**src/rtl/adat_frame_deserializer.sv**
```systemverilog
// rtl/adat_frame_deserializer.sv - ADAT frame to circular I2S-layout bit buffer writer
//
// Purpose: accepts decoded ADAT bits, writes each 256-bit frame into a circular
// bit-addressed RAM as 8 x 32-bit slots (24 data bits MSB-first + 8 zero pads),
// commits error-free frames and drives the transmitter resync request.
//
// Ports:
//   clk_x4_i              clock, 4x the ADAT bit rate
//   rst_n_i               synchronous active-low reset
//   bit_valid_i           one-cycle strobe per decoded bit
//   bit_i                 bit value, qualified by bit_valid_i
//   sync_i                marks frame bit 10 (end of the sync run)
//   lock_i                upstream decoder locked
//   ram_write_addr_o      RAM bit address {frame, channel, bit}
//   ram_write_data_o      RAM bit value
//   ram_wr_en_o           RAM write enable
//   last_good_frame_idx_o index of the last committed frame
//   resync_req_o          transmitter must resynchronise
//   frame_error_o         one-cycle pulse when a frame is discarded
module adat_frame_deserializer #(
  parameter int CIRC_BUF_BITS    = 3,
  parameter int BAD_FRAME_LIMIT  = 2,
  parameter int GOOD_FRAME_LIMIT = 4
) (
  input  logic                       clk_x4_i,
  input  logic                       rst_n_i,
  input  logic                       bit_valid_i,
  input  logic                       bit_i,
  input  logic                       sync_i,
  input  logic                       lock_i,
  output logic [CIRC_BUF_BITS+7:0]   ram_write_addr_o,
  output logic                       ram_write_data_o,
  output logic                       ram_wr_en_o,
  output logic [CIRC_BUF_BITS-1:0]   last_good_frame_idx_o,
  output logic                       resync_req_o,
  output logic                       frame_error_o
);

  localparam logic [7:0] BAD_LIM  = 8'(BAD_FRAME_LIMIT);
  localparam logic [7:0] GOOD_LIM = 8'(GOOD_FRAME_LIMIT);
  localparam logic [CIRC_BUF_BITS-1:0] FRAME_ONE = CIRC_BUF_BITS'(1);

  typedef enum logic {ST_HUNT, ST_RECEIVE} state_t;

  state_t                      r_state;
  state_t                      w_state_nxt;
  logic [7:0]                  r_bit_cnt;
  logic [CIRC_BUF_BITS-1:0]    r_wr_frame;
  logic [3:0]                  r_pad_cnt;
  logic [2:0]                  r_pad_idx;
  logic [2:0]                  r_pad_chan;
  logic                        r_frame_bad;
  logic                        r_commit_pend;
  logic [7:0]                  r_good_cnt;
  logic [7:0]                  r_bad_cnt;

  logic [7:0] w_idx, w_off, w_rem;
  logic [2:0] w_chan, w_grp, w_pos;
  logic [4:0] w_k;
  logic       w_in_chan, w_is_sep, w_is_data;
  logic       w_accept, w_sync_err, w_data_wr, w_pad_wr, w_commit;
  logic [7:0] w_good_inc, w_bad_inc;

  // r_bit_cnt holds the index of the last accepted bit, so the incoming
  // bit is r_bit_cnt+1 (wrapping 255 -> 0 between frames).
  always_comb begin
    w_idx     = r_bit_cnt + 8'd1;
    w_off     = w_idx - 8'd16;
    w_in_chan = (w_idx >= 8'd16);
    // Channel slot is 30 bits: 6 groups of 4 data bits + 1 separator.
    w_chan    = 3'(w_off / 8'd30);
    w_rem     = w_off - 8'(w_chan) * 8'd30;
    w_grp     = 3'(w_rem / 8'd5);
    w_pos     = 3'(w_rem - 8'(w_grp) * 8'd5);
    w_k       = {w_grp[2:0], 2'b00} + 5'(w_pos);
    w_is_sep  = (w_idx == 8'd15) || (w_in_chan && (w_pos == 3'd4));
    w_is_data = w_in_chan && (w_pos != 3'd4);

    w_accept   = bit_valid_i && lock_i && (r_state == ST_RECEIVE);
    w_sync_err = w_accept && sync_i && (w_idx != 8'd10);
    w_data_wr  = w_accept && !w_sync_err && w_is_data;
    // Pads only use strobe-free cycles so they never collide with data.
    w_pad_wr   = !bit_valid_i && lock_i && (r_state == ST_RECEIVE) && (r_pad_cnt != 4'd0);
    w_commit   = lock_i && (r_state == ST_RECEIVE) && r_commit_pend && (r_pad_cnt == 4'd0);

    w_good_inc = (r_good_cnt < GOOD_LIM) ? r_good_cnt + 8'd1 : r_good_cnt;
    w_bad_inc  = (r_bad_cnt < BAD_LIM) ? r_bad_cnt + 8'd1 : r_bad_cnt;
  end

  always_comb begin
    w_state_nxt = r_state;
    if (!lock_i) begin
      w_state_nxt = ST_HUNT;
    end else if ((r_state == ST_HUNT) && bit_valid_i && sync_i) begin
      w_state_nxt = ST_RECEIVE;
    end
  end

  always_ff @(posedge clk_x4_i) begin
    if (!rst_n_i) begin
      r_state <= ST_HUNT;
    end else begin
      r_state <= w_state_nxt;
    end
  end

  always_ff @(posedge clk_x4_i) begin
    if (!rst_n_i) begin
      r_bit_cnt             <= 8'd0;
      r_wr_frame            <= '0;
      r_pad_cnt             <= 4'd0;
      r_pad_idx             <= 3'd0;
      r_pad_chan            <= 3'd0;
      r_frame_bad           <= 1'b0;
      r_commit_pend         <= 1'b0;
      r_good_cnt            <= 8'd0;
      r_bad_cnt             <= 8'd0;
      ram_write_addr_o      <= '0;
      ram_write_data_o      <= 1'b0;
      ram_wr_en_o           <= 1'b0;
      last_good_frame_idx_o <= '0;
      resync_req_o          <= 1'b1;
      frame_error_o         <= 1'b0;
    end else begin
      ram_wr_en_o   <= 1'b0;
      frame_error_o <= 1'b0;
      if (!lock_i) begin
        // wr_frame and the last committed index survive a lock loss.
        r_pad_cnt     <= 4'd0;
        r_commit_pend <= 1'b0;
        r_frame_bad   <= 1'b0;
        r_good_cnt    <= 8'd0;
        r_bad_cnt     <= 8'd0;
        resync_req_o  <= 1'b1;
      end else if (r_state == ST_HUNT) begin
        if (bit_valid_i && sync_i) begin
          r_bit_cnt     <= 8'd10;
          r_frame_bad   <= 1'b0;
          r_pad_cnt     <= 4'd0;
          r_commit_pend <= 1'b0;
        end
      end else if (w_sync_err) begin
        // Early sync: abandon this frame and restart in the same slot.
        frame_error_o <= 1'b1;
        r_pad_cnt     <= 4'd0;
        r_bit_cnt     <= 8'd10;
        r_frame_bad   <= 1'b0;
        r_commit_pend <= 1'b0;
        r_bad_cnt     <= w_bad_inc;
        r_good_cnt    <= 8'd0;
        if (w_bad_inc >= BAD_LIM) resync_req_o <= 1'b1;
      end else begin
        if (w_accept) r_bit_cnt <= w_idx;
        if (w_accept && w_is_sep && !bit_i) r_frame_bad <= 1'b1;
        if (w_accept && (w_idx == 8'd255)) r_commit_pend <= 1'b1;

        if (w_data_wr) begin
          ram_wr_en_o      <= 1'b1;
          ram_write_addr_o <= {r_wr_frame, w_chan, w_k};
          ram_write_data_o <= bit_i;
          if (w_k == 5'd23) begin
            r_pad_cnt  <= 4'd8;
            r_pad_idx  <= 3'd0;
            r_pad_chan <= w_chan;
          end
        end else if (w_pad_wr) begin
          ram_wr_en_o      <= 1'b1;
          ram_write_addr_o <= {r_wr_frame, r_pad_chan, 2'b11, r_pad_idx};
          ram_write_data_o <= 1'b0;
          r_pad_cnt        <= r_pad_cnt - 4'd1;
          r_pad_idx        <= r_pad_idx + 3'd1;
        end

        if (w_commit) begin
          r_commit_pend <= 1'b0;
          r_frame_bad   <= 1'b0;
          if (!r_frame_bad) begin
            last_good_frame_idx_o <= r_wr_frame;
            r_wr_frame            <= r_wr_frame + FRAME_ONE;
            r_good_cnt            <= w_good_inc;
            r_bad_cnt             <= 8'd0;
            if (w_good_inc >= GOOD_LIM) resync_req_o <= 1'b0;
          end else begin
            // Slot is reused, so the bad frame is simply overwritten.
            frame_error_o <= 1'b1;
            r_bad_cnt     <= w_bad_inc;
            r_good_cnt    <= 8'd0;
            if (w_bad_inc >= BAD_LIM) resync_req_o <= 1'b1;
          end
        end
      end
    end
  end

endmodule

```
**config.mk**
```make
export PLATFORM = asap7
export DESIGN_NAME = adat_frame_deserializer
export DESIGN_NICKNAME = d
export VERILOG_FILES = /design/src/rtl/adat_frame_deserializer.sv
export SDC_FILE = /design/constraint.sdc
export NUM_CORES = 1
export LEC_CHECK = 0
export BUFFER_PORTS_ARGS = -buffer_cell BUFx4_ASAP7_75t_R
export CAP_MARGIN = 0
export CORE_MARGIN = 1.5
export CORE_UTILIZATION = 53
export CORNER = TC
export DETAILED_ROUTE_END_ITERATION = 10
export GPL_TIMING_DRIVEN = 0
export PLACE_DENSITY = 0.76
export SLEW_MARGIN = 20
export SYNTH_ARGS = -nofsm -noshare
export SYNTH_HDL_FRONTEND = slang
export SYNTH_SLANG_ARGS = --single-unit
```
**constraint.sdc**
```tcl
# times in ps, capacitances in fF
create_clock -name clk_x4_i -period 720 [get_ports clk_x4_i]
set_clock_uncertainty 10 [all_clocks]
set_input_delay 0 -clock clk_x4_i [delete_from_list [all_inputs] [get_ports clk_x4_i]]
set_output_delay 0 -clock clk_x4_i [all_outputs]
set_load 3 [all_outputs]
```
==> results of run 1 <==
[registers in the layout (all words and copies together) (netlist names)]
register	cells
frame_error_o	1
last_good_frame_idx_o	3
r_bad_cnt	8
r_bit_cnt	8
r_commit_pend	1
r_frame_bad	1
r_good_cnt	8
r_pad_chan	3
r_pad_cnt	4
r_pad_idx	3
r_state	1
r_wr_frame	3
ram_wr_en_o	1
ram_write_addr_o	11
ram_write_data_o	1
resync_req_o	1
[worst max-delay path, delay by kind of cell (launching register included)]
family | cells | cell delay, ps
AOI/OAI and AO/OA | 7 | 213
xor gates and xnor gates | 2 | 72
adders and majority gates | 1 | 21
buffers and inverters | 4 | 93
DFF | 1 | 60
and+or+nand+nor | 10 | 291
[layer usage]
layer,global-route usage,wire (um),vias to the layer above
M1,-,-,1739
M7,0,0,-
M6,0,0,0
M3,0.1655,592,225
M4,0.01783,92,24
M2,0.1682,427,2372
M5,0.02199,24,0
[layout by cell type, fill, tap and decap left out, types with 4 or more instances in the layout]
cell type,Yosys,routed
AND2x2,21,17
AND2x4,1,5
AND3x1,22,22
AND4x1,12,12
AO21x1,22,21
AO31x2,4,4
AO32x1,7,7
AOI211x1,4,4
AOI21x1,8,8
BUFx2,17,35
BUFx3,4,35
BUFx4,0,23
BUFx4f,0,4
BUFx6f,2,12
DFFHQNx1,58,58
INVx1,53,52
NAND2x1,39,38
NOR2x1,32,27
NOR2x2,0,5
OA211x2,24,24
OA21x2,23,23
OAI21x1,10,10
OR2x2,15,15
OR3x1,21,21
OR4x1,8,7
OR5x1,4,4
XNOR2x2,7,7
XOR2x2,5,5
[final timing paths]
| path | to | slack, ps | cells past startpoint |
|---|---|---|---|
| worst min register to register | r_good_cnt[2] | 42 | 1 |
| worst max register to register | r_pad_cnt[2] | -58 | 24 |
| worst min-delay path | ram_write_data_o | 10 | 6 |
| worst max-delay path | r_pad_cnt[2] | -58 | 24 |
[layout make-up]
class | instances | area (um2) | area share
clock buffer | 15 | 1.997 | 0.02954
buffer | 21 | 1.808 | 0.02674
multi-input combinational | 318 | 35.08 | 0.5189
inverter | 53 | 2.333 | 0.03451
tap | 74 | 2.158 | 0.03192
timing repair buffer | 75 | 7.246 | 0.1072
clock inverter | 1 | 0.07290 | 0.001078
sequential | 58 | 16.91 | 0.2502
[cells in the mapped netlist (3+ instances only)]
cell      instances
AND2x2           21
AND3x1           22
AND3x4            3
AND4x1           12
AO211x2           3
AO21x1           22
AO31x2            4
AO32x1            7
AOI211x1          4
AOI21x1           8
AOI22x1           3
BUFx2            17
BUFx3             4
DFFHQNx1         58
INVx1            53
NAND2x1          39
NOR2x1           32
OA211x2          24
OA21x2           23
OAI21x1          10
OR2x2            15
OR3x1            21
OR4x1             8
OR5x1             4
XNOR2x2           7
XOR2x2            5
[timing repair]
| item | CTS | global route |
|---|---|---|
| gates cloned | 2 | 0 |
| hold buffers | 11 | 1 |
| pin swaps | 19 | 18 |
| endpoints found under the hold margin | 10 | 1 |
| resized for setup | 14 | 12 |
| setup buffers | 28 | 10 |
| endpoints found under the setup margin | 24 | 24 |
[per-stage QoR]
| step | hold WS (ps) | util | std cells |
|---|---|---|---|
| final | 9.932 | 0.6631 | 615 |
| after detailed placement | 28.74 | 0.5892 | 549 |
| after floorplan | -0.4256 | - | 452 |
| after global placement | 28.37 | 0.5892 | 549 |
| after CTS | 0.2104 | 0.6508 | 606 |
| after global routing | 5.458 | 0.6631 | 615 |
[power by group through the flow]
| stage | Clock [mW] | Combinational [mW] | Sequential [mW] |
|---|---|---|---|
| finish | 0.0868 | 0.0180 | 0.0951 |
| global route | 0.0905 | 0.0188 | 0.0951 |
| CTS | 0.0869 | 0.0178 | 0.0951 |
| detailed placement | 0 | 0.0152 | 0.0993 |
| global placement | 0 | 0.0151 | 0.0993 |
| floorplan | 0 | 0.0124 | 0.0993 |
[cells by family after synthesis]
logic type | count (synthesis)
AOI/OAI and AO/OA | 118
xor gates and xnor gates | 14
adders and majority gates | 2
DFF | 58
buffers and inverters | 76
and+or+nand+nor | 184
==> impl_metrics.tcl, run 1 <==
set metrics [dict create \
    ir_worst_vdd_mv 2.538 \
    ys.flop_type "DFFHQNx1" \
    ys_seq_elements 58 \
    die_h_um 13.23 \
    async_flop_share 0 \
    place_congestion 0.5382 \
    grt_pass1_vias 4014 \
    crit_path_start "r_bit_cnt[1]" \
    status "complete, but fails checks" \
    clkSlewWorstSetupHoldPaths_ps 32 \
    syn_area_um2 55.43 \
    track_usage 0.07725 \
    hold_violations 0 \
    crit_arrival_ps 819 \
    required_ps 761 \
    detail_route.wl_per_cell_um 1.847 \
    yosysTopAreaCell "DFFHQNx1" \
    swShare 0.2323 \
    grt_max_degree 11 \
    slew_violations 0 \
    cp_max_fo 5 \
    syn_nets 460 \
    ys_seq_area_frac 0.3051 \
    finalNetCount 544 \
    grt.overflow.total 0 \
    path_class "flop to flop" \
    startpoint_type "flop" \
    drv_cap 0 \
    drc 0 \
    post-dp-hpwl_um 798 \
    power.static_leakage_nw 76.72 \
    fmax_mhz 1286 \
    comb_power_share 0.090 \
    path_cells "BUFx3 > OR4x2 > XNOR2x2 > OR5x1 > AND2x4 > AO221x1 > OA211x2 > OA31x2 > XOR2x2 > BUFx6f > AND3x4 > OR3x1 > OA211x2 > NAND2x1 > OA21x2 > FAx1 > BUFx3 > OR3x1 > AND3x1 > NAND2x1 > AO211x2 > BUFx6f > AND4x1 > OA21x2" \
    p_per_area_nw_per_um2 2957 \
    drt-total-wl_um 1136 \
    placement.io_buffers 23 \
    drt_first_pass_iters 4 \
    cts_buffers 9 \
    violations "negative setup slack" \
    synth_comb_area_leader "simple AND/OR/NAND/NOR gates" \
    min_from "bit_i" \
    num_antenna_cells 0 \
    post-place-ws_ps -171.6 \
    netlist_instances 452 \
    cpPeakStageDelay_ps 60 \
    r2r-start "r_bit_cnt[1]" \
    drive_gt1_frac 0.4344 \
    finalCriticalPeriod_ps 777.5 \
    setup-tns-final_ps -902.8 \
    areaGrowthSynthToFinish_pct 21.96 \
    cts.sink_count 58 \
    endpoint_kind "flop" \
    synth_top_area_share 0.3051 \
    cts_max_level 3 \
    fp.dieW_um 13.23 \
    setup_viol 23 \
    critPathSlowestCell "DFFHQNx1" \
    net-switching-power_mw 0.04645 \
    clock_latency_ps 64 \
    tritoncts "done" \
    synthXorXnorAreaFrac 0.04103 \
    rows 37 \
    synth-compound-area-share 0.2604 \
    tightest_slew_ps 87.69 \
    pin_count 24 \
    fill_cells 522 \
    synth.avg_cell_area_um2 0.1226 \
    fp.dieArea_um2 174.9 \
    yosysWarningCount 1 \
    yosys.area_share.adder 0.007365 \
    start_util 0.5437 \
    routed_via_density 7.089 \
    synth_simple_gate_area_share 0.3104 \
    p_total_mw 0.1999 \
    core_um2 102.0 \
    p_seq_frac 0.476 \
    synth.distinct_cells 40 \
    place_area_um2 60.07 \
    slew_headroom 0.7260 \
    worstHoldPathType "primary input to flop" \
    p_clk_frac 0.434 \
    cts_root_buf "BUFx2" \
    rsz0062_at_grt "yes" \
    drtIter0Drc 88 \
    grt_pass1_wl_um 1811 \
    p_int_mw 0.1534 \
    synth_top_cells_by_area "DFFHQNx1, NAND2x1, NOR2x1" \
    drt.antenna.violating_nets 0 \
    clockBufferDepth 2 \
    fin_ws_ps -57.55 \
    vias 4360 \
    fin_crit_sh 1.080 \
    final_area_um2 67.61 \
]
Power figures use the tool's default switching activity.
==> run 2, diff against run 1 <==
--- a/config.mk
+++ b/config.mk
@@ -13,6 +13,7 @@
 export DETAILED_ROUTE_END_ITERATION = 10
 export GPL_TIMING_DRIVEN = 0
 export PLACE_DENSITY = 0.76
+export SETUP_SLACK_MARGIN = 10.0
 export SLEW_MARGIN = 20
 export SYNTH_ARGS = -nofsm -noshare
 export SYNTH_HDL_FRONTEND = slang
==> constraint.sdc (replaced) <==
# times in ps, capacitances in fF
create_clock -name clk_x4_i -period 720 [get_ports clk_x4_i]
set_clock_uncertainty 10 [all_clocks]
set_input_delay 144 -clock clk_x4_i [delete_from_list [all_inputs] [get_ports clk_x4_i]]
set_output_delay 144 -clock clk_x4_i [all_outputs]
set_load 3 [all_outputs]
==> run 2 against run 1 <==
Against the previous run: the run still ends with negative setup slack unresolved; sequential power barely moved; clock power fell by 0.5%; fmax fell by 0.78%; die area did not move; register-to-register slack got worse by 6 ps; worst hold slack improved by 32 ps; setup slack got worse by 6.1 ps; sequential cell count did not move; total power fell by 0.63%; critical path depth rose by 1; critical endpoint unchanged.
==> impl_metrics.tcl, run 2 (synthesis results as in run 1) <==
set metrics [dict create \
    hold_ws_ps 42.37 \
    fp.dieArea_um2 174.9 \
    drt_first_pass_iters 4 \
    fin_crit_sh 1.088 \
    setup-tns-final_ps -1047 \
    detail_route.wl_per_cell_um 1.868 \
    startpoint_type "flop" \
    rr_endpoint "r_pad_cnt[2]" \
    num_antenna_cells 0 \
    slew_violations 0 \
    fin_ws_ps -63.69 \
    start_util 0.5437 \
    pin_count 24 \
    die_h_um 13.23 \
    finalNetCount 528 \
    power.static_leakage_nw 74.34 \
    largest_reg_flops 11 \
    final_cell_mix "DFFHQNx1, INVx1, NAND2x1, BUFx3, NOR2x1" \
    cts.sink_count 58 \
    drt.antenna.violating_nets 0 \
    grt_pass1_wl_um 1785 \
    wl_m4_um 86 \
    ir_worst_vdd_mv 2.379 \
    endpoint_kind "flop" \
    drive_gt1_frac 0.4152 \
    path_class "flop to flop" \
    cts_root_buf "BUFx2" \
    status "complete, but fails checks" \
    drt-total-wl_um 1119 \
    fp.dieW_um 13.23 \
    track_usage 0.07612 \
    cts_buffers 9 \
    ff2ff_path_depth 25 \
    drc 0 \
    dr.max_layer_used "M5" \
    clkSlewWorstSetupHoldPaths_ps 32 \
    violations "negative setup slack" \
    r2r-start "r_bit_cnt[3]" \
    slew_headroom 0.7368 \
    worstHoldPathType "flop to flop" \
    min_from "r_good_cnt[2]" \
    grt_max_degree 11 \
    cpPeakStageDelay_ps 58 \
    rows 37 \
    fmax_mhz 1276 \
    wl_m2_um 420 \
    post-dp-hpwl_um 798 \
    r2r_setup_slack_ps -64 \
    grt_pass1_vias 3955 \
    largest_register "ram_write_addr_o" \
    whs_path_depth 1 \
    crit_path_end "r_pad_cnt[2]" \
    regArea_um2 16.91 \
    clock_latency_ps 64 \
    cp_max_fo 5 \
    routed_via_density 7.165 \
    areaGrowthSynthToFinish_pct 19.44 \
    core_um2 102.0 \
    crit_arrival_ps 825 \
    place_inst 549 \
    crit_path_start "r_bit_cnt[3]" \
    cts_max_level 3 \
    final_common_cell "DFFHQNx1" \
    place_congestion 0.5382 \
    layout.cells.non_filler 599 \
    dr_wl_m3_um 589 \
    vias 4292 \
    required_ps 761 \
    drv_cap 0 \
    fill_cells 520 \
    clockBufferDepth 2 \
    rsz0062_at_grt "yes" \
    p_per_area_nw_per_um2 3001 \
    critPathSlowestCell "DFFHQNx1" \
    drtIter0Drc 76 \
    multi_input_area_um2 35.08 \
    hold_violations 0 \
    tightest_slew_ps 84.21 \
    placement.io_buffers 23 \
    setup_viol 23 \
    tritoncts "done" \
    finalCriticalPeriod_ps 783.7 \
    grt.overflow.total 0 \
]
==> run 2: changes by cell type in the layout (fill, tap and decap cells not counted), sizes merged <==
cell and delta:
BUF -16
==> run 2: what timing repair did <==
action,in CTS,in global routing
resized for setup,14,7
gates cloned,2,0
endpoints found under the hold margin,0,0
setup buffers,28,4
pin swaps,19,10
endpoints found under the setup margin,24,24
hold buffers,0,0
==> run 2: report_power, final <==
group / total [mW] / internal [mW] / switching (mW)
clock network: 0.0864 / 0.0505 / 0.0360
registers: 0.0951 / 0.0949 / 0.000147
logic: 0.0172 / 0.00735 / 0.00977
total: 0.199 / 0.153 / 0.0459
==> run 2: through the flow <==
step | area [um2] | total power [mW] | utilization | setup WS [ps]
3_5_place_dp | 60.07 | 0.1145 | 0.5892 | -171.6
3_3_place_gp | 60.07 | 0.1144 | 0.5892 | -168.3
6_report | 66.21 | 0.1987 | 0.6494 | -63.69
4_1_cts | 65.55 | 0.1988 | 0.6429 | -63.70
5_1_grt | 66.21 | 0.2033 | 0.6494 | -79.65
2_1_floorplan | 55.56 | 0.1117 | - | -113.4
==> run 2: layout make-up <==
type	count	share of cell area
Buffer	23	0.03017
Clock buffer	15	0.03017
Clock inverter	1	0.001101
Inverter	53	0.03501
Multi-Input combinational cell	318	0.5298
Sequential cell	58	0.2555
Tap cell	74	0.03259
Timing Repair Buffer	57	0.08566
==> run 2: critical path: cells and delay by family, from the launching register on <==
family	cells	cell delay [ps]
AOI/OAI and AO/OA	8	239
DFF	1	58
xor gates and xnor gates	1	37
buffers and inverters	5	114
adders and majority gates	1	22
and+or+nand+nor	10	287
==> run 2: layer usage <==
layer	vias up	GRT usage
M7	-	0
M6	0	0
M5	0	0.02130
M4	26	0.01828
M3	237	0.1621
M2	2322	0.1666
M1	1707	-
==> run 2: worst min-delay path by stage <==
stage	endpoint	slack, ps
2_1_floorplan	r_bad_cnt[1]	41
3_3_place_gp	r_bad_cnt[1]	43
3_5_place_dp	r_good_cnt[2]	43
4_1_cts	r_commit_pend	43
5_1_grt	r_commit_pend	45
6_report	r_good_cnt[2]	42
==> run 3, diff against run 2 <==
--- a/config.mk
+++ b/config.mk
@@ -13,7 +13,6 @@
 export DETAILED_ROUTE_END_ITERATION = 10
 export GPL_TIMING_DRIVEN = 0
 export PLACE_DENSITY = 0.76
-export SETUP_SLACK_MARGIN = 10.0
 export SLEW_MARGIN = 20
 export SYNTH_ARGS = -nofsm -noshare
 export SYNTH_HDL_FRONTEND = slang
==> run 3 against run 2 <==
Against the previous run: the flow still finishes with violations (negative setup slack); total power about the same; register-to-register slack better by 5 ps; routed wire length up 0.27%; critical endpoint unchanged.
==> impl_metrics.tcl, run 3 (synthesis results as in run 1) <==
set metrics [dict create \
    core_um2 102.0 \
    rsz0062_at_grt "yes" \
    crit_path_start "r_bit_cnt[1]" \
    tritoncts "done" \
    cp.buffers_inverters 4 \
    drt-total-wl_um 1122 \
    path_class "flop to flop" \
    fmax_mhz 1285 \
    grt_max_degree 11 \
    rows 37 \
    hold_violations 0 \
    place_area_um2 60.07 \
    crit_arrival_ps 819 \
    final_cell_mix "DFFHQNx1, INVx1, NAND2x1, BUFx3, NOR2x1" \
    fin_ws_ps -58.44 \
    critPathSlowestCell "DFFHQNx1" \
    finalCriticalPeriod_ps 778.4 \
    routed_via_density 7.187 \
    cts.sink_count 58 \
    wl_m2_um 423 \
    dr_wl_m3_um 581 \
    drtIter0Drc 64 \
    startpoint_type "flop" \
    place_congestion 0.5382 \
    post-dp-hpwl_um 798 \
    cts_root_buf "BUFx2" \
    p_total_mw 0.1986 \
    hold_ws_ps 42.40 \
    clockBufferDepth 2 \
    p_per_area_nw_per_um2 2978 \
    final_common_cell "DFFHQNx1" \
    path_cells "BUFx3 > OR4x2 > XNOR2x2 > OR5x1 > AND2x4 > AO221x1 > OA211x2 > OA31x2 > XOR2x2 > BUFx6f > AND3x4 > OR3x1 > OA211x2 > NAND2x1 > OA21x2 > FAx1 > BUFx3 > OR3x1 > AND3x1 > NAND2x1 > AO211x2 > BUFx6f > AND4x1 > OA21x2" \
    slew_violations 0 \
    placement.io_buffers 23 \
    vias 4334 \
    drc 0 \
    detail_route.wl_per_cell_um 1.861 \
    largest_register "ram_write_addr_o" \
    start_util 0.5437 \
    finalNetCount 532 \
    worstHoldPathType "flop to flop" \
    largest_reg_flops 11 \
    num_antenna_cells 0 \
    die_h_um 13.23 \
    drv_cap 0 \
    drt.antenna.violating_nets 0 \
    clock_latency_ps 64 \
    tightest_slew_ps 86.11 \
    cts_max_level 3 \
    track_usage 0.07612 \
    cp_top_family "simple AND/OR/NAND/NOR gates" \
    drive_gt1_frac 0.4216 \
    clkSlewWorstSetupHoldPaths_ps 32 \
    grt.overflow.total 0 \
    status "complete, but fails checks" \
    setup_viol 23 \
    setup-tns-final_ps -911.0 \
    post-place-ws_ps -171.6 \
    final_area_um2 66.67 \
    drt_first_pass_iters 4 \
    cpPeakStageDelay_ps 60 \
    power.static_leakage_nw 75.68 \
    violations "negative setup slack" \
    fin_crit_sh 1.081 \
    ir_worst_vdd_mv 2.389 \
    grt_pass1_vias 3955 \
    cts_buffers 9 \
    grt_pass1_wl_um 1785 \
    wl_m4_um 94 \
    cp_max_fo 5 \
    required_ps 761 \
    fp.dieW_um 13.23 \
    r2r-start "r_bit_cnt[1]" \
    fp.dieArea_um2 174.9 \
    endpoint_kind "flop" \
    areaGrowthSynthToFinish_pct 20.28 \
    cts_hold_buffers 0 \
    slew_headroom 0.7309 \
    min_from "r_good_cnt[2]" \
    pin_count 24 \
]
-- run 3: cell count changes in the layout (fill, tap and decap cells not counted) --
cell,delta
INVx1,-1
BUFx6f,+1
BUFx3,+6
BUFx2,-3
INVx2,+1
-- run 3: worst reg2reg max path, stage delays in order, from the launching register on --
cell and delay (ps):
DFFHQNx1 60, BUFx3 24, OR4x2 51, XNOR2x2 35, OR5x1 51, AND2x4 27, AO221x1 29, OA211x2 33
OA31x2 30, XOR2x2 37, BUFx6f 21, AND3x4 29, OR3x1 27, OA211x2 43, NAND2x1 16, OA21x2 25
FAx1 22, BUFx3 27, OR3x1 29, AND3x1 21, NAND2x1 13, AO211x2 33, BUFx6f 22, AND4x1 28
OA21x2 22
-- run 3: path summary, 6_finish.rpt --
path | slack [ps] | depth (start not counted) | end
worst max-delay path | -58 | 24 | r_pad_cnt[2]
worst min-delay path | 42 | 1 | r_good_cnt[2]
worst max register to register | -58 | 24 | r_pad_cnt[2]
worst min register to register | 42 | 1 | r_good_cnt[2]
-- run 3: area by class of cell --
class / count / area (um2)
clock buffers: 15 / 1.997
inverters: 53 / 2.333
plain buffers: 21 / 1.808
fillers: 520 / 35.28
multi-input cells: 318 / 35.08
well taps: 74 / 2.158
repair buffers: 63 / 6.313
flip-flops and latches: 58 / 16.91
clock inverters: 1 / 0.07290
-- run 3: routing by layer --
metal  up-vias  track usage  share of wire
M1        1715            -              -
M2        2330       0.1666           0.38
M3         261       0.1621           0.52
M4          28      0.01828          0.084
M5           0      0.02130          0.020
M6           0            0              0
M7           -            0              0
-- run 3: metrics by stage --
stage          instances    util
6_report             603  0.6539
5_1_grt              603  0.6539
4_1_cts              595  0.6429
3_5_place_dp         549  0.5892
3_3_place_gp         549  0.5892
2_1_floorplan        452       -
-- run 3: report_power, final --
group	switching, mW	internal, mW	total (mW)
combinational	0.00966	0.00721	0.0169
clock	0.0360	0.0505	0.0865
sequential	0.000208	0.0949	0.0951
total	0.0459	0.153	0.199
-- run 3: timing repair --
action                                  4_1_cts  5_1_grt
pin swaps                                    19       18
hold endpoints to repair                      0        0
resized for setup                            14       11
endpoints found under the setup margin       24       24
setup buffers                                28       10
cloned                                        2        0
